$ cat src/rtl/io_cmd_sequencer.sv
// Switch/button front end that assembles a read or write command and runs the MemoryControl handshake.
// Optional feature: define IO_AUTO_INC_EN to let commit in DONE re-issue the command at the next word address.
module io_cmd_sequencer #(
  parameter int DATA_W  = 32,
  parameter int ADDR_W  = 64,
  parameter int SW_W    = 4,
  parameter int TMO_CYC = 1024
) (
  input  logic              clk,
  input  logic              rst_n,
  input  logic [1:0]        button,
  input  logic [SW_W-1:0]   sw,
  input  logic              memCmdDoneIn,
  input  logic [DATA_W-1:0] memDataIn,
  output logic [1:0]        memCmd,
  output logic [DATA_W-1:0] ioDataOut,
  output logic [ADDR_W-1:0] memAddrOut,
  output logic              ioCmdDoneOut,
  output logic [DATA_W-1:0] dispData,
  output logic              err
);

  localparam int A_NIB   = ADDR_W / SW_W;
  localparam int D_NIB   = DATA_W / SW_W;
  localparam int MAX_NIB = (A_NIB > D_NIB) ? A_NIB : D_NIB;
  localparam int CNT_W   = $clog2(MAX_NIB + 1);
  localparam int TMO_W   = (TMO_CYC > 2) ? $clog2(TMO_CYC) : 1;
  localparam int WIDE    = (ADDR_W > DATA_W) ? ADDR_W : DATA_W;

  localparam logic [1:0] CMD_RD = 2'b01;
  localparam logic [1:0] CMD_WR = 2'b10;

  typedef enum logic [2:0] {
    S_IDLE, S_ADDR, S_DATA, S_REQ, S_WAIT, S_DONE, S_ERR
  } state_t;

  state_t              state_q;
  logic [1:0]          cmd_q;
  logic [ADDR_W-1:0]   addr_sh_q;
  logic [DATA_W-1:0]   data_sh_q;
  logic [CNT_W-1:0]    cnt_q;
  logic [TMO_W-1:0]    tmo_q;
  logic [1:0]          mem_cmd_q;
  logic [ADDR_W-1:0]   addr_out_q;
  logic [DATA_W-1:0]   data_out_q;
  logic                io_done_q;
  logic [DATA_W-1:0]   disp_q;
  logic                err_q;

  logic [ADDR_W-1:0]   addr_shift_d;
  logic [DATA_W-1:0]   data_shift_d;
  logic [WIDE-1:0]     addr_wide_d;
  logic [CNT_W-1:0]    cnt_inc_d;
  logic                enter_d, commit_d, abort_d;
  logic                addr_exit_d, data_exit_d, tmo_hit_d;
  logic [ADDR_W-1:0]   addr_final_d;
  logic [DATA_W-1:0]   data_final_d;

  assign enter_d      = (button == 2'b01);
  assign commit_d     = (button == 2'b10);
  assign abort_d      = (button == 2'b11);
  assign addr_shift_d = {addr_sh_q[ADDR_W-SW_W-1:0], sw};
  assign data_shift_d = {data_sh_q[DATA_W-SW_W-1:0], sw};
  assign addr_wide_d  = WIDE'(addr_shift_d);
  assign cnt_inc_d    = cnt_q + 1'b1;
  // The last nibble both shifts and exits, so the exit value must include it.
  assign addr_exit_d  = commit_d || (enter_d && cnt_inc_d == CNT_W'(A_NIB));
  assign data_exit_d  = commit_d || (enter_d && cnt_inc_d == CNT_W'(D_NIB));
  assign addr_final_d = enter_d ? addr_shift_d : addr_sh_q;
  assign data_final_d = enter_d ? data_shift_d : data_sh_q;
  assign tmo_hit_d    = (tmo_q == TMO_W'(TMO_CYC - 1));

  always_ff @(posedge clk or negedge rst_n) begin
    if (!rst_n) begin
      state_q    <= S_IDLE;
      cmd_q      <= '0;
      addr_sh_q  <= '0;
      data_sh_q  <= '0;
      cnt_q      <= '0;
      tmo_q      <= '0;
      mem_cmd_q  <= '0;
      addr_out_q <= '0;
      data_out_q <= '0;
      io_done_q  <= 1'b0;
      disp_q     <= '0;
      err_q      <= 1'b0;
    end else begin
      case (state_q)
        S_IDLE: begin
          if (button[0] && (sw[1:0] == CMD_RD || sw[1:0] == CMD_WR)) begin
            cmd_q     <= sw[1:0];
            addr_sh_q <= '0;
            cnt_q     <= '0;
            state_q   <= S_ADDR;
          end
        end
        S_ADDR: begin
          if (abort_d) begin
            state_q <= S_IDLE;
          end else begin
            if (enter_d) begin
              addr_sh_q <= addr_shift_d;
              cnt_q     <= cnt_inc_d;
              disp_q    <= addr_wide_d[DATA_W-1:0];
            end
            if (addr_exit_d) begin
              if (cmd_q == CMD_WR) begin
                data_sh_q <= '0;
                cnt_q     <= '0;
                state_q   <= S_DATA;
              end else begin
                mem_cmd_q  <= cmd_q;
                addr_out_q <= addr_final_d;
                data_out_q <= '0;
                io_done_q  <= 1'b1;
                tmo_q      <= '0;
                state_q    <= S_REQ;
              end
            end
          end
        end
        S_DATA: begin
          if (abort_d) begin
            state_q <= S_IDLE;
          end else begin
            if (enter_d) begin
              data_sh_q <= data_shift_d;
              cnt_q     <= cnt_inc_d;
              disp_q    <= data_shift_d;
            end
            if (data_exit_d) begin
              mem_cmd_q  <= cmd_q;
              addr_out_q <= addr_sh_q;
              data_out_q <= data_final_d;
              io_done_q  <= 1'b1;
              tmo_q      <= '0;
              state_q    <= S_REQ;
            end
          end
        end
        S_REQ: begin
          if (!memCmdDoneIn) begin
            tmo_q   <= '0;
            state_q <= S_WAIT;
          end else if (tmo_hit_d) begin
            mem_cmd_q <= '0;
            io_done_q <= 1'b0;
            err_q     <= 1'b1;
            state_q   <= S_ERR;
          end else begin
            tmo_q <= tmo_q + 1'b1;
          end
        end
        S_WAIT: begin
          if (memCmdDoneIn) begin
            mem_cmd_q <= '0;
            io_done_q <= 1'b0;
            disp_q    <= (cmd_q == CMD_RD) ? memDataIn : data_out_q;
            state_q   <= S_DONE;
          end else if (tmo_hit_d) begin
            mem_cmd_q <= '0;
            io_done_q <= 1'b0;
            err_q     <= 1'b1;
            state_q   <= S_ERR;
          end else begin
            tmo_q <= tmo_q + 1'b1;
          end
        end
        S_DONE: begin
          if (button[0]) begin
            state_q <= S_IDLE;
          end
`ifdef IO_AUTO_INC_EN
          else if (button[1]) begin
            addr_out_q <= addr_out_q + ADDR_W'(DATA_W / 8);
            mem_cmd_q  <= cmd_q;
            io_done_q  <= 1'b1;
            tmo_q      <= '0;
            state_q    <= S_REQ;
          end
`endif
        end
        S_ERR: begin
          if (button[1]) begin
            err_q   <= 1'b0;
            state_q <= S_IDLE;
          end
        end
        default: state_q <= S_IDLE;
      endcase
    end
  end

  assign memCmd       = mem_cmd_q;
  assign memAddrOut   = addr_out_q;
  assign ioDataOut    = data_out_q;
  assign ioCmdDoneOut = io_done_q;
  assign dispData     = disp_q;
  assign err          = err_q;

endmodule

$ cat config.mk
export PLATFORM = asap7
export DESIGN_NAME = io_cmd_sequencer
export DESIGN_NICKNAME = d
export VERILOG_FILES = /design/src/rtl/io_cmd_sequencer.sv
export SDC_FILE = /design/constraint.sdc
export NUM_CORES = 1
export LEC_CHECK = 0
export BUFFER_PORTS_ARGS = -buffer_cell BUFx2_ASAP7_75t_R
export CORE_MARGIN = 1
export CORE_UTILIZATION = 45
export CORNER = WC
export CTS_CLUSTER_DIAMETER = 50
export DETAILED_ROUTE_END_ITERATION = 8
export PLACE_DENSITY = 0.67
export SYNTH_ARGS = -nofsm -noshare
export SYNTH_HDL_FRONTEND = slang
export SYNTH_SLANG_ARGS = --single-unit
$ cat constraint.sdc
# times in ps, capacitances in fF
create_clock -name clk -period 1372 [get_ports clk]
set_input_delay 274.4 -clock clk [delete_from_list [all_inputs] [get_ports clk]]
set_output_delay 274.4 -clock clk [all_outputs]
set_load 5 [all_outputs]
$ cat asap7_excerpts/config.mk
# From asap7/config.mk (excerpt)
# The design's config.mk overrides what is set with ?=.
export DONT_USE_CELLS          = *x1p*_ASAP7* *xp*_ASAP7*
export DONT_USE_CELLS          += SDF* ICG*
export MIN_ROUTING_LAYER       ?= M2
export MIN_CLK_ROUTING_LAYER   ?= M4
export MAX_ROUTING_LAYER       ?= M7
$ cat asap7_excerpts/tech.lef
# From asap7/lef/asap7_tech_1x_201209.lef (excerpt)
LAYER M2
  TYPE ROUTING ;
  DIRECTION HORIZONTAL ;
  WIDTH 0.018 ;
  PITCH 0.045 0.036 ;
END M2
LAYER M3
  TYPE ROUTING ;
  DIRECTION VERTICAL ;
  PITCH 0.036 ;
  WIDTH 0.018 ;
END M3
LAYER M4
  TYPE ROUTING ;
  DIRECTION HORIZONTAL ;
  PITCH 0.048 ;
  WIDTH 0.024 ;
END M4
LAYER M5
  TYPE ROUTING ;
  DIRECTION VERTICAL ;
  PITCH 0.048 ;
  WIDTH 0.024 ;
END M5
LAYER M6
  TYPE ROUTING ;
  DIRECTION HORIZONTAL ;
  PITCH 0.064 ;
  WIDTH 0.032 ;
END M6
LAYER M7
  TYPE ROUTING ;
  DIRECTION VERTICAL ;
  PITCH 0.064 ;
  WIDTH 0.032 ;
  TYPE ROUTING ;
  DIRECTION VERTICAL ;
END M7
# From asap7/lef/asap7sc7p5t_28_R_1x_220121a.lef (excerpt)
SITE asap7sc7p5t
  CLASS CORE ;
  SIZE 0.054 BY 0.270 ;
END asap7sc7p5t
$ cat asap7_excerpts/setRC.tcl
# From asap7/setRC.tcl (excerpt)
# kohm/um and fF/um, for estimates until the routed wires are extracted.
set_layer_rc -layer M2 -resistance 4.62311E-02 -capacitance 1.84542E-01
set_layer_rc -layer M3 -resistance 3.63251E-02 -capacitance 1.53955E-01
set_layer_rc -layer M4 -resistance 2.03083E-02 -capacitance 1.89434E-01
set_layer_rc -layer M5 -resistance 1.93005E-02 -capacitance 1.71593E-01
set_layer_rc -layer M6 -resistance 1.18619E-02 -capacitance 1.76146E-01
set_layer_rc -layer M7 -resistance 1.25311E-02 -capacitance 1.47030E-01
set_wire_rc -signal -resistance 3.23151E-02 -capacitance 1.73323E-01
set_wire_rc -clock -resistance 5.13971E-02 -capacitance 1.44549E-01
$ cat asap7_excerpts/cells.lib
/* Parts of the Liberty data used for synthesis and timing (excerpt, values as in the source).
   Cells: for some kinds of gate, the type with the most total area after synthesis (run 1). It also
   covers part of the worst setup path after synthesis (run 1). Delay tables are given for some arcs
   of that path. Of an arc's conditions, only those that set its delay on the path are kept. The
   other tables are samples, cut to their first index points. All files have the units and
   conditions of the first. Other cells, attributes and tables are omitted. */
/* asap7/lib/NLDM/asap7sc7p5t_AO_RVT_SS_nldm_211120.lib.gz */
library (asap7sc7p5t_AO_RVT_SS_nldm_211120) {
  delay_model : table_lookup;
  capacitive_load_unit (1,ff);
  leakage_power_unit : "1pW";
  time_unit : "1ps";
  voltage_unit : "1V";
  input_threshold_pct_fall : 50;
  input_threshold_pct_rise : 50;
  nom_temperature : 100;
  nom_voltage : 0.63;
  output_threshold_pct_fall : 50;
  output_threshold_pct_rise : 50;
  slew_lower_threshold_pct_fall : 10;
  slew_lower_threshold_pct_rise : 10;
  slew_upper_threshold_pct_fall : 90;
  slew_upper_threshold_pct_rise : 90;
  operating_conditions (PVT_0P63V_100C) {
    process : 1;
    temperature : 100;
    voltage : 0.63;
  }
  lu_table_template (delay_template_7x7_x1) {
    variable_1 : input_net_transition;
    variable_2 : total_output_net_capacitance;
  }
  cell (AO21x1_ASAP7_75t_R) {
    area : 0.08748;
    leakage_power () {
      value : 1595.57;
    }
    pin (Y) {
      direction : output;
      function : "(A1 * A2) + (B)";
    }
    pin (A1) {
      direction : input;
      capacitance : 0.514506;
    }
    pin (A2) {
      direction : input;
      capacitance : 0.528252;
    }
    pin (B) {
      direction : input;
      capacitance : 0.529141;
    }
  }
  cell (AO32x1_ASAP7_75t_R) {
    area : 0.11664;
    pin (Y) {
      direction : output;
      function : "(A1 * A2 * A3) + (B1 * B2)";
      timing () {
        related_pin : "A3";
        timing_sense : positive_unate;
        timing_type : combinational;
        when : "(A1 * A2 * B1 * !B2)";
        cell_fall (delay_template_7x7_x1) {
          index_1 ("5, 10, 20, 40, 80, 160, 320");
          index_2 ("0.72, 1.44, 2.88, 5.76, 11.52, 23.04, 46.08");
          values ( \
            "44.4939, 49.8004, 58.4965, 73.722, 102.257, 158.285, 269.835", \
            "45.9461, 51.251, 59.9809, 75.2034, 103.741, 159.765, 271.318", \
            "48.4796, 53.771, 62.5539, 77.7741, 106.299, 162.331, 273.888", \
            "53.504, 58.8017, 67.57, 82.8114, 111.348, 167.387, 278.94", \
            "62.8079, 68.22, 76.9669, 92.2749, 120.799, 176.807, 288.352", \
            "76.1935, 81.9208, 91.1528, 106.802, 135.668, 191.775, 303.288", \
            "96.0535, 102.379, 112.27, 128.566, 157.689, 214.072, 325.856" \
          );
        }
      }
    }
    pin (A1) {
      direction : input;
      capacitance : 0.466978;
    }
    pin (A2) {
      direction : input;
      capacitance : 0.382854;
    }
    pin (A3) {
      direction : input;
      capacitance : 0.431154;
    }
    pin (B1) {
      direction : input;
      capacitance : 0.415392;
    }
    pin (B2) {
      direction : input;
      capacitance : 0.373094;
    }
  }
}
/* asap7/lib/NLDM/asap7sc7p5t_INVBUF_RVT_SS_nldm_220122.lib.gz */
library (asap7sc7p5t_INVBUF_RVT_SS_nldm_211120) {
  cell (BUFx2_ASAP7_75t_R) {
    area : 0.0729;
    leakage_power () {
      value : 1885.9;
    }
    pin (Y) {
      direction : output;
      function : "A";
    }
    pin (A) {
      direction : input;
      capacitance : 0.5065;
    }
  }
}
/* asap7/lib/NLDM/asap7sc7p5t_OA_RVT_SS_nldm_211120.lib.gz */
library (asap7sc7p5t_OA_RVT_SS_nldm_211120) {
  lu_table_template (delay_template_7x7_x1) {
    variable_1 : input_net_transition;
    variable_2 : total_output_net_capacitance;
  }
  cell (OA211x2_ASAP7_75t_R) {
    area : 0.11664;
    leakage_power () {
      value : 2244.72;
    }
    pin (Y) {
      direction : output;
      function : "(A1 * B * C) + (A2 * B * C)";
    }
    pin (A1) {
      direction : input;
      capacitance : 0.452518;
    }
    pin (A2) {
      direction : input;
      capacitance : 0.481403;
    }
    pin (B) {
      direction : input;
      capacitance : 0.364942;
    }
    pin (C) {
      direction : input;
      capacitance : 0.375156;
    }
  }
  cell (OAI21x1_ASAP7_75t_R) {
    area : 0.11664;
    pin (Y) {
      direction : output;
      function : "(!A1 * !A2) + (!B)";
      timing () {
        related_pin : "B";
        timing_sense : negative_unate;
        timing_type : combinational;
        when : "(!A1 * A2)";
        cell_rise (delay_template_7x7_x1) {
          index_1 ("5, 10, 20, 40, 80, 160, 320");
          index_2 ("0.72, 1.44, 2.88, 5.76, 11.52, 23.04, 46.08");
          values ( \
            "8.19309, 10.6471, 15.4318, 24.8415, 43.4322, 80.3532, 154.138", \
            "10.0021, 12.4443, 17.2734, 26.6699, 45.2691, 82.1106, 155.905", \
            "13.127, 16.0985, 20.9088, 30.3401, 48.9148, 85.7386, 159.617", \
            "17.3281, 21.4782, 27.9025, 37.7898, 56.5249, 93.3597, 166.807", \
            "22.5273, 28.4069, 37.5461, 51.2348, 71.7405, 108.416, 181.954", \
            "29.4795, 37.3772, 49.853, 68.9782, 97.3954, 139.059, 212.137", \
            "37.8437, 48.1842, 65.2948, 91.8773, 131.752, 189.849, 273.82" \
          );
        }
      }
    }
    pin (A1) {
      direction : input;
      capacitance : 1.02824;
    }
    pin (A2) {
      direction : input;
      capacitance : 0.874367;
    }
    pin (B) {
      direction : input;
      capacitance : 1.16756;
    }
  }
}
/* asap7/lib/NLDM/asap7sc7p5t_SEQ_RVT_SS_nldm_220123.lib */
library (asap7sc7p5t_SEQ_RVT_SS_nldm_220123) {
  power_lut_template (passive_power_template_7x1) {
    variable_1 : input_transition_time;
  }
  cell (DFFASRHQNx1_ASAP7_75t_R) {
    area : 0.37908;
    leakage_power () {
      value : 4004.39;
    }
    pin (QN) {
      direction : output;
      function : "IQN";
    }
    pin (CLK) {
      direction : input;
      capacitance : 0.433982;
      internal_power () {
        when : "(!D * !RESETN * !SETN * !QN)";
        rise_power (passive_power_template_7x1) {
          index_1 ("5, 10, 20");
          values ( \
            "0.212268, 0.210696, 0.208206" \
          );
        }
      }
    }
    pin (D) {
      direction : input;
      capacitance : 0.527811;
    }
    pin (RESETN) {
      direction : input;
      capacitance : 0.704025;
    }
    pin (SETN) {
      direction : input;
      capacitance : 1.02641;
    }
    ff (IQN,IQNN) {
      clear : "!SETN";
      clocked_on : "CLK";
      next_state : "!D";
      preset : "!RESETN";
    }
  }
}
/* asap7/lib/NLDM/asap7sc7p5t_SIMPLE_RVT_SS_nldm_211120.lib.gz */
library (asap7sc7p5t_SIMPLE_RVT_SS_nldm_211120) {
  lu_table_template (delay_template_7x7_x1) {
    variable_1 : input_net_transition;
    variable_2 : total_output_net_capacitance;
  }
  cell (OR3x1_ASAP7_75t_R) {
    area : 0.08748;
    pin (Y) {
      direction : output;
      function : "(A) + (B) + (C)";
      timing () {
        related_pin : "B";
        timing_sense : positive_unate;
        timing_type : combinational;
        cell_fall (delay_template_7x7_x1) {
          index_1 ("5, 10, 20, 40, 80, 160, 320");
          index_2 ("0.72, 1.44, 2.88, 5.76, 11.52, 23.04, 46.08");
          values ( \
            "42.4077, 47.9222, 56.9502, 72.4398, 101.04, 156.972, 268.35", \
            "43.5176, 49.032, 58.0555, 73.559, 102.169, 158.074, 269.471", \
            "45.6194, 51.1394, 60.1678, 75.676, 104.29, 160.214, 271.598", \
            "49.9718, 55.5064, 64.4964, 80.0209, 108.62, 164.55, 275.939", \
            "57.4705, 63.2275, 72.5394, 88.192, 116.881, 172.776, 284.184", \
            "68.266, 74.3146, 83.9435, 100.062, 129.31, 185.488, 296.961", \
            "84.5039, 91.0734, 101.278, 117.925, 147.395, 203.894, 316.015" \
          );
        }
      }
    }
    pin (A) {
      direction : input;
      capacitance : 0.549179;
    }
    pin (B) {
      direction : input;
      capacitance : 0.510903;
    }
    pin (C) {
      direction : input;
      capacitance : 0.511424;
    }
  }
}
; Yosys cells after proc, flatten, opt, wreduce, memory -nomap -nowiden
; Index checks and enable logic that the tools add are counted.
[classes]
add_sub_neg = 2
n_eq_ne = 32
mux = 80
n_reduce_logical = 23
[ops]
columns = cell, count
row1 = 2-to-1 mux 32 bit, 16
row2 = 2-to-1 mux 64 bit, 8
row3 = case mux 64 bit (2 select lines), 2
row4 = case mux 32 bit (2 select lines), 2
row5 = case mux 32 bit (3 select lines), 1
row6 = 2-to-1 mux 10 bit, 8
row7 = case mux 10 bit (4 select lines), 1
row8 = 2-to-1 mux 3 bit, 10
row9 = 2-to-1 mux 5 bit, 6
row10 = "inequality test 2 bit, second input constant", 14
row11 = case mux 3 bit (7 select lines), 1
row12 = 2-to-1 mux 2 bit, 8
row13 = case mux 5 bit (3 select lines), 1
row14 = AND reduction 7 bit, 2
row15 = 2-to-1 mux 1 bit, 13
row16 = AND reduction 6 bit, 2
row17 = "adder 10 x 1 -> 10 bit, second input constant", 1
row18 = "equality test 10 bit, second input constant", 1
row19 = AND reduction 5 bit, 2
row20 = "equality test 3 bit, second input constant", 3
row21 = nonzero test 3 bit, 3
row22 = "equality test 2 bit, second input constant", 4
row23 = case mux 2 bit (4 select lines), 1
row24 = AND reduction 4 bit, 2
row25 = other kinds (16), 25
[word_totals]
reg_bits = 248
input_bits = 41
output_inout_bits = 132

; Logic depth before layout (Yosys ltp)
; Gate-level depths: netlist (run 1).
[depth]
word_depth = 7
ltp_mapped = 10
ltp_nobuf = 6

; Least setup slack after synthesis (run 1)
; OpenSTA, ideal clock, no wires.
[synth_timing]
path_kind = input-to-reg
start = input port button[0]
end = register data_out_q[2] (netlist: ioDataOut[2])
setup_time_ps = 39.1
t_arrival_ps = 647.7
t_required_ps = 1332.9
slack_ps = 685.2
path_stages = 10
cell_sequence = BUFx6f INVx1 OR5x1 AO32x1 BUFx6f OR3x1 BUFx6f BUFx12f OR3x1 OAI21x1
[synth_between]
elab_chain_len = 5
[synth_lines]
columns = element, line
row1 = start: declaration, 11  ; input logic [1:0] button,
row2 = equality test 2 x 1 -> 1 bit, 59  ; assign enter_d = (button == 2'b01);
row3 = 2-to-1 mux 32 bit (tied with other cells), -
row4 = 2-to-1 mux 32 bit (tied with other cells), 131  ; if (data_exit_d) begin
row5 = 2-to-1 mux 32 bit or inequality test 2 bit (tied branches), -
row6 = case mux 32 bit (2 select lines) or AND reduction 6 bit (tied branches), -
row7 = end signal: assignment, 134  ; data_out_q <= data_final_d;
row8 = end: declaration, 45  ; logic [DATA_W-1:0] data_out_q;
; Several ways; a longest one is shown, not always the timed one. The select of a mux whose other input is x is not followed.
; A chain may end at the register's enable or synchronous reset.

; Worst setup path in the final report (run 1)
[layout_timing]
start = register state_q[1]
end = register addr_out_q[2] (netlist: memAddrOut[2])
[layout_between]
elab_chain_len = 3
[layout_lines]
columns = element, line
row1 = start: declaration, 37  ; state_t state_q;
row2 = start signal: assignment, 75  ; state_q <= S_IDLE;
row3 = start signal: assignment, 94  ; state_q <= S_ADDR;
row4 = start signal: assignment, 99  ; state_q <= S_IDLE;
row5 = equality test 3 x 1 -> 1 bit or equality test 3 x 2 -> 1 bit (tied branches), 88  ; case (state_q)
row6 = inequality test 2 bit (no line) or nonzero test 2 bit (tied branches), -
row7 = AND reduction 6 bit (no line), -
row8 = end signal: assignment, 113  ; addr_out_q <= addr_final_d;
row9 = end signal: assignment, 133  ; addr_out_q <= addr_sh_q;
row10 = end: declaration, 44  ; logic [ADDR_W-1:0] addr_out_q;
; Several ways; a longest one is shown, not always the timed one.

; The excerpt's cells in the synthesized netlist (run 1)
[synth_cell_usage]
columns = cell_type, count, area_um2
row1 = DFFASRHQNx1, 248, 94.012
row2 = AO21x1, 143, 12.510
row3 = OA211x2, 98, 11.431
row4 = BUFx2, 138, 10.060
row5 = AO32x1, 62, 7.232
row6 = OR3x1, 21, 1.837
row7 = OAI21x1, 13, 1.516
row8 = other types (29), 623, 53.669
row9 = total, 1346, 192.266

; Worst setup path after synthesis (run 1), arc by arc
; OpenSTA, ideal clock, no wires.
[synth_launch]
path_kind = input-to-reg
input_arrival_ps = 274.4
[synth_arcs]
columns = cell_type, pins, edges, input_transition_ps, load_fF, arc_delay_ps, out_arrival_ps
row1 = BUFx6f, A->Y, rise->rise, 0.0, 5.44, 21.9, 296.3
row2 = INVx1, A->Y, rise->fall, 19.1, 1.84, 18.9, 315.2
row3 = OR5x1, B->Y, fall->fall, 22.4, 1.55, 74.4, 389.6
row4 = AO32x1, A3->Y, fall->fall, 35.6, 1.12, 55.3, 445.0
row5 = BUFx6f, A->Y, fall->fall, 22.6, 5.76, 33.1, 478.0
row6 = OR3x1, A->Y, fall->fall, 17.1, 1.12, 45.6, 523.7
row7 = BUFx6f, A->Y, fall->fall, 22.9, 6.63, 34.1, 557.7
row8 = BUFx12f, A->Y, fall->fall, 18.5, 6.86, 29.2, 587.0
row9 = OR3x1, B->Y, fall->fall, 13.8, 1.17, 47.7, 634.7
row10 = OAI21x1, B->Y, fall->rise, 23.5, 0.53, 13.0, 647.7
[synth_path_end]
t_arrival_ps = 647.7
t_required_ps = 1332.9
slack_ps = 685.2

==> metrics.txt, run 1 <==
register bit total from synthesis around 250; CTS tree built; setup tns final 0 ps; total wire length ~4500 µm; clk root buf BUFx4; drt wl/cell roughly 2.5 µm; input/output buffers 172; number of global-route vias before repair 12500; max-cap viol count 0; WP data required between 1000 and 1500 ps; Hold Fails Final Rpt 0; DRT iter0 DRCs about 440; WL M4 442 µm; RSZ-0062 raised after global routing false; clock buffer depth 3; global route total overflow 0; largest area contributor in the synthesized netlist DFFASRHQNx1; post_cts resized 0; Syn Area/Cell 0.1428 µm²; Total GRT Usage about a tenth; wire length on M3 ~2300 µm; Cells after Synth roughly 1300; final instance area 216.2 µm²; max_slew headroom -0.5347%; Pleak 2142 nW; Final GP Congestion 0.5676; placed cell areas 208.5 µm²; worst slew pin tran 321.7 ps; Clock Latency Late Sink 154 ps; Layout area overhead 12.43%; Max Used Layer M5; Starting Density 45.42%; Synth Flop Type DFFASRHQNx1; synth top area cells DFFASRHQNx1, AO21x1, OA211x2; asr flop ratio synth 100.0%; status complete, but fails checks; Yosys top cell area share roughly half; Remaining DRCs 0; M2 WL ~1600 µm; PD cells 3543 mW/mm²; Critical Path Fanout Max a little under 60; Multi-input gate area 75.80 µm²; crit path DAT 1008 ps; area occupied by registers 94.01 µm²; maximum vdd drop 1.360 mV; violated checks max-slew violations; DIE AREA 513.9 µm²; Synth Warn # 1; fin cells 1818; via count 13995; Die X 22.67 µm; share of post-route cells with drive strength above 1 27.67%; Worst Setup Path Type register to register; Worst Setup End Kind register; most frequent cells after synthesis DFFASRHQNx1, INVx1, AO21x1; Netlist Area Pre-Place 192.3 µm²; Max Fclk 1112 MHz; top-count cell post-synth DFFASRHQNx1; Avg Vias per Cell approximately 7.7; final net count 1690; shortest period the worst path allows 899.6 ps; HP Class register to register; H-tree level count 1; CTS sink cnt about 250; first-pass GRT wire length 6904 µm; DP HPWL 2995 µm; drt pass-1 iters 4; DRT antenna net count 0; Final Cycle Share 65.57%; postcts setup bufs 0; site row count 76; clock skew 12.76 ps; placed insts 1768; post-synth cell types 36; Clock Pin Slew Worst Setup and Hold Paths 24 ps; final setup fails 0; largest net degree at the start of global routing 98; num ports between 150 and 200; Inserted Diodes 0; CP startpoint kind register; Post-CTS Hold Buffers 0; Core Area 423.3 µm²; Die Span Y approximately 23 µm; Seq/Total Area, Yosys 48.90%; Hold WS 81.27 ps; Max Slew Vio Count 9; Num CTS Buffers 31; fillers 2306
## kinds of logic after synthesis
family	share of synthesized area [%]
fa+ha+maj	0.06825
xor+xnor	0.3337
compound gates	28.35
flops	48.90
simple gates	10.68
buf+inv	11.66
other cells	0.02275
## state kept, by name, indices dropped and copies added (netlist names)
register      cells
cnt_q             5
err               1
tmo_q            10
addr_sh_q        64
cmd_q             2
ioCmdDoneOut      1
ioDataOut        32
memCmd            2
state_q           3
data_sh_q        32
memAddrOut       64
dispData         32
## cell usage in the layout (no fill, tap or decap), types with 29 or more instances in the layout
cell type and instances:
DFFASRHQNx1 248, TIEHIx1 248, INVx1 211, BUFx2 185, AO21x1 143, NAND2x1 113
OA211x2 98, AO32x1 62, OA21x2 43, OAI22x1 39, AOI21x1 38, BUFx8 38
AND4x1 29
## layout make-up
type	count	share of cell area [%]
inverters	211	4.270
flip-flops and latches	248	43.49
repair buffers	189	6.570
well taps	152	2.050
clock inverters	2	0.06745
clock buffers	48	3.467
tie cells	248	5.018
multi-input cells	720	35.07
## stage by stage
step | util [%] | worst slack (ps) | power [W]
6_report | 51.07 | 472.4 | 0.0007659
5_1_grt | 51.07 | 445.1 | 0.0007955
4_1_cts | 51.07 | 480.7 | 0.0007685
3_5_place_dp | 49.26 | 448.0 | 0.0006288
3_3_place_gp | 49.26 | 461.5 | 0.0006261
2_1_floorplan | - | 685.2 | 0.0005722
## routing by layer
layer  track usage [%]  vias to the layer above
M3               21.53                      950
M7                   0                        -
M4               2.208                      158
M2               24.50                     7950
M5               2.705                        0
M6                   0                        0
M1                   -                     4937
## power breakdown
| part | total, W | switching [W] | internal (W) |
|---|---|---|---|
| combinational | 0.000395 | 0.000250 | 0.000143 |
| sequential | 0.000231 | 0.0000320 | 0.000198 |
| clock | 0.000140 | 0.0000587 | 0.0000809 |
## final timing paths
| kind | from | end | slack [ps] | cells past startpoint |
|---|---|---|---|---|
| max | state_q[1] | memAddrOut[2] | 472 | 8 |
| min | addr_sh_q[57] | addr_sh_q[61] | 81 | 1 |
| max reg2reg | state_q[1] | memAddrOut[2] | 472 | 8 |
| min reg2reg | addr_sh_q[57] | addr_sh_q[61] | 81 | 1 |
| max in group asynchronous | rst_n | memAddrOut[48] | 1010 | 2 |
| min in group asynchronous | rst_n | memAddrOut[28] | 130 | 1 |
## worst max-delay path: stages, from the launching register on
cell	delay (ps)
DFFASRHQNx1	150
INVx1	70
AND3x1	49
BUFx2	106
AO32x1	112
NOR3x2	111
BUFx3	113
OA211x2	104
AOI21x1	22
Power figures use the tool's default switching activity.
==> run 2, diff against run 1 <==
--- a/config.mk
+++ b/config.mk
@@ -11,7 +11,7 @@
 export CORNER = WC
 export CTS_CLUSTER_DIAMETER = 50
 export DETAILED_ROUTE_END_ITERATION = 8
-export PLACE_DENSITY = 0.67
+export PLACE_DENSITY = 0.69
 export SYNTH_ARGS = -nofsm -noshare
 export SYNTH_HDL_FRONTEND = slang
 export SYNTH_SLANG_ARGS = --single-unit
==> constraint.sdc (replaced) <==
# times in ps, capacitances in fF
create_clock -name clk -period 790 [get_ports clk]
set_input_delay 158 -clock clk [delete_from_list [all_inputs] [get_ports clk]]
set_output_delay 158 -clock clk [all_outputs]
set_load 5 [all_outputs]
==> run 2 against run 1 <==
The run now ends clean; design area grew 0.73%; non-clock buffer count grew 8; clock skew grew 2.6 ps; sequential share of layout area shrank 0.31 points; worst setup slack lost 360 ps; fmax grew 33%; sequential cell count is the same; critical path type unchanged; register-to-register slack lost 360 ps; clock power grew 85%; combinational power grew 76%; worst hold slack lost 57 ps; first-iteration DRC count grew 8.5%.
==> metrics.txt, run 2 (synthesis results as in run 1) <==
status finished clean; FF-to-FF Start state_q[1]; CP startpoint kind register; maximum vdd drop 2.924 mV; Avg Vias per Cell 7.658; Max Slew Vio Count 0; Clock Latency Late Sink 155 ps; first-pass GRT wire length just under 7000 µm; Inserted Diodes 0; DIE AREA 513.9 µm²; max-cap viol count 0; Max Fclk 1479 MHz; number of global-route vias before repair 12429; clk root buf BUFx4; Clk pwr share 19.1%; total wire length 4507 µm; global route total overflow 0; Worst Setup Path Type register to register; DRT iter0 DRCs 472; Hold WS 24.08 ps; max_slew headroom ~9.9%; crit path launch state_q[1]; crit path DAT 811 ps; postcts setup bufs 0; drt wl/cell 2.461 µm; DRT antenna net count 0; clock skew 15.39 ps; share of post-route cells with drive strength above 1 28.23%; Remaining DRCs 0; DP HPWL 3023 µm; shortest period the worst path allows 676.0 ps; Core Area roughly 420 µm²; Switching Fraction 44.17%; Die X 22.67 µm; Final Cycle Share 85.56%; input/output buffers 172; Layout area overhead 13.25%; Die Span Y 22.67 µm; site row count 76; Pleak around 2200 nW; final setup fails 0; Starting Density between 40% and 50%; Num CTS Buffers 30; largest net degree at the start of global routing 88; combinational power share between 50% and 60%; Post-CTS Hold Buffers 0; Total GRT Usage between 10 and 15%; PD cells 6218 mW/mm²; drt pass-1 iters 4; worst slew pin tran 288.5 ps; final net count 1697; HP Class input pin to asynchronous set/reset pin; Critical Path Fanout Max 35; Final GP Congestion 0.5809; num ports 173; post_cts resized 0; Hold Fails Final Rpt 0; Net Sw Power 0.0005981 W; most frequent cells in the layout DFFASRHQNx1, TIEHIx1, INVx1; CTS sink cnt 248; WP data required 925 ps; register share of total power between 20 and 30%; via count 14021; H-tree level count 1; Clock Pin Slew Worst Setup and Hold Paths 24 ps; Internal around 0.00075 W; Worst Setup End Kind register; clock buffer depth 3; RSZ-0062 raised after global routing false; CTS tree built; setup tns final 0 ps
-- run 2: cell count changes in the layout (fill, tap and decap cells not counted), sizes merged --
| cell | delta |
|---|---|
| INV | +1 |
| BUF | +12 |
-- run 2: cell type report --
type                       count  area (µm²)
multi-input combinational    720       75.80
clock inverter                 3      0.2187
tie                          248       10.85
tap                          152       4.432
clock buffer                  52       8.223
sequential                   248       94.01
timing repair buffer         197       14.97
fill                        2217       205.5
inverter                     211       9.229
-- run 2: worst paths after layout --
path | endpoint | slack (ps) | cells past startpoint
max reg2reg | memAddrOut[34] | 114 | 7
min | memAddrOut[20] | 24 | 1
max | memAddrOut[34] | 114 | 7
max in group asynchronous | memAddrOut[2] | 530 | 2
min in group clk | addr_sh_q[2] | 54 | 2
min reg2reg | addr_sh_q[63] | 80 | 1
-- run 2: routing by layer --
metal  routed length, µm  vias to the layer above  part of all wire (%)  GRT usage (%)
M1                     -                     4957                     -              -
M2                  1563                     7853                    35          24.15
M3                  2260                     1034                    50          21.23
M4                   487                      177                    11          2.452
M5                   195                        0                   4.3          2.950
M6                     0                        0                     0              0
M7                     0                        -                     0              0
-- run 2: critical path, stage by stage (launching register included) --
cell,delay (ps)
DFFASRHQNx1,152
INVx1,72
AND3x1,59
AO32x1,79
NOR3x2,80
BUFx5,84
OA211x2,76
AO21x2,41
-- run 2: power by group through the flow --
stage	sequential, W	combinational, W	clock, W
5_1_grt	0.000403	0.000730	0.000271
3_5_place_dp	0.000404	0.000696	0
3_3_place_gp	0.000402	0.000693	0
2_1_floorplan	0.000390	0.000602	0
6_report	0.000398	0.000697	0.000259
4_1_cts	0.000398	0.000699	0.000261
-- run 2: per-stage QoR --
| stage | utilization (%) | cell area, µm² | worst slack (ps) | power, W | std cells |
|---|---|---|---|---|---|
| CTS | 51.44 | 217.7 | 129.3 | 0.001358 | 1831 |
| global placement | 49.45 | 209.3 | 116.6 | 0.001096 | 1776 |
| floorplan | - | 203.1 | 219.6 | 0.0009923 | 1593 |
| finish | 51.44 | 217.7 | 114.0 | 0.001354 | 1831 |
| detailed placement | 49.45 | 209.3 | 110.6 | 0.001100 | 1776 |
| global route | 51.44 | 217.7 | 99.51 | 0.001405 | 1831 |
==> run 3, diff against run 2 <==
--- a/config.mk
+++ b/config.mk
@@ -11,7 +11,7 @@
 export CORNER = WC
 export CTS_CLUSTER_DIAMETER = 50
 export DETAILED_ROUTE_END_ITERATION = 8
-export PLACE_DENSITY = 0.69
+export PLACE_DENSITY = 0.72
 export SYNTH_ARGS = -nofsm -noshare
 export SYNTH_HDL_FRONTEND = slang
 export SYNTH_SLANG_ARGS = --single-unit
==> run 3 against run 2 <==
Die area is the same; core utilization shrank 0.13 points; highest routed layer unchanged; critical path type unchanged; combinational power shrank 0.6%; critical path depth shrank 1.
==> metrics.txt, run 3 (synthesis results as in run 1) <==
Final Cycle Share a little under nine tenths; clock skew 14.59 ps; Clock Pin Slew Worst Setup and Hold Paths between 20 and 25 ps; num ports 173; most frequent cells in the layout DFFASRHQNx1, TIEHIx1, INVx1; WP data required 905 ps; clk root buf BUFx4; maximum vdd drop 2.465 mV; via count 14060; CTS tree built; worst slew pin tran approximately 280 ps; DRT iter0 DRCs 488; FF-to-FF setup slack 113 ps; Final Core Density about half; Pleak 2162 nW; Max Slew Vio Count 0; Total GRT Usage between 10% and 20%; Avg Vias per Cell between 7 and 8; WL M4 494 µm; global route total overflow 0; M2 WL roughly 1500 µm; Layout area overhead 12.97%; drt wl/cell 2.425 µm; drt pass-1 iters 5; final setup fails 0; CTS sink cnt 248; max-cap viol count 0; Die X between 20 and 25 µm; total wire length 4441 µm; DP HPWL just over 3000 µm; Worst Setup Path Type register to register; Critical Path End ioDataOut[24]; Remaining DRCs 0; Core Area 423.3 µm²; RSZ-0062 raised after global routing false; PD cells approximately 6000 mW/mm²; DRT antenna net count 0; Final GP Congestion 0.5914; Max Fclk 1477 MHz; Critical Path Fanout Max 53; HP Class input pin to asynchronous set/reset pin; number of global-route vias before repair about 12000; setup tns final 0 ps; Post-CTS Hold Buffers 0; clock buffer depth 3; Hold Fails Final Rpt 0; crit path DAT 792 ps; max_slew headroom between 10% and 20%; share of post-route cells with drive strength above 1 ~28%; FF-to-FF path depth 6; CP startpoint kind register; largest net degree at the start of global routing 85; Clock Latency Late Sink 154 ps; Starting Density 45.42%; input/output buffers ~170; Num CTS Buffers 31; Die Span Y 22.67 µm; Reg-to-Reg End ioDataOut[24]; FF-to-FF Start state_q[1]; final net count 1698; Inserted Diodes 0; first-pass GRT wire length around 6800 µm; site row count 76; Worst Setup End Kind register; post_cts resized 0; H-tree level count 1; postcts setup bufs 0; crit path launch state_q[1]; status finished clean; shortest period the worst path allows between 600 and 700 ps; DIE AREA about 510 µm²; wire length on M3 between 2000 and 2500 µm
[run 3: cell types whose count changed in the layout (fill, tap and decap cells not counted), sizes merged]
cell	previous run	this run
INV	214	212
BUF	249	251
[run 3: where the power goes]
group / switching, W / internal, W / total (W)
sequential: 0.0000537 / 0.000345 / 0.000399
combinational: 0.000438 / 0.000254 / 0.000693
clock: 0.000101 / 0.000141 / 0.000243
total: 0.000593 / 0.000740 / 0.00133
[run 3: metal layers]
layer | GRT usage, % | share of wire (%) | vias up
M7 | 0 | 0 | -
M6 | 0 | 0 | 0
M5 | 2.839 | 4.3 | 0
M4 | 2.490 | 11 | 178
M3 | 21.30 | 51 | 1056
M2 | 23.32 | 34 | 7868
M1 | - | - | 4958
[run 3: per-stage QoR]
step	setup WS, ps	total power [W]	std cells	hold slack, ps	cell area, µm²
finish	112.8	0.001334	1831	18.47	217.2
detailed placement	113.4	0.001096	1776	83.81	209.4
CTS	136.8	0.001338	1831	24.09	217.2
global placement	123.6	0.001091	1776	82.43	209.4
floorplan	219.6	0.0009923	1593	78.95	203.1
global route	102.6	0.001383	1831	9.712	217.2
[run 3: critical path, stage by stage, from the launching register on]
cell	delay [ps]
DFFASRHQNx1	150
INVx1	72
AND3x1	57
AO32x1	79
OR3x1	102
BUFx6f	82
AO21x2	58
[run 3: cell type report]
cell class              count  area (µm²)
multi-input cells         720       75.80
flip-flops and latches    248       94.01
repair buffers            197       15.08
clock buffers              54       7.727
well taps                 152       4.432
tie cells                 248       10.85
clock inverters             1     0.07290
fillers                  2171       206.1
inverters                 211       9.229
[run 3: how the worst min path moves through the flow]
| stage | start | endpoint | cells after the start |
|---|---|---|---|
| floorplan | ioCmdDoneOut | ioCmdDoneOut | 1 |
| global placement | tmo_q[7] | tmo_q[7] | 1 |
| detailed placement | dispData[1] | dispData[1] | 1 |
| CTS | rst_n | dispData[24] | 1 |
| global route | rst_n | dispData[28] | 1 |
| finish | rst_n | dispData[28] | 1 |
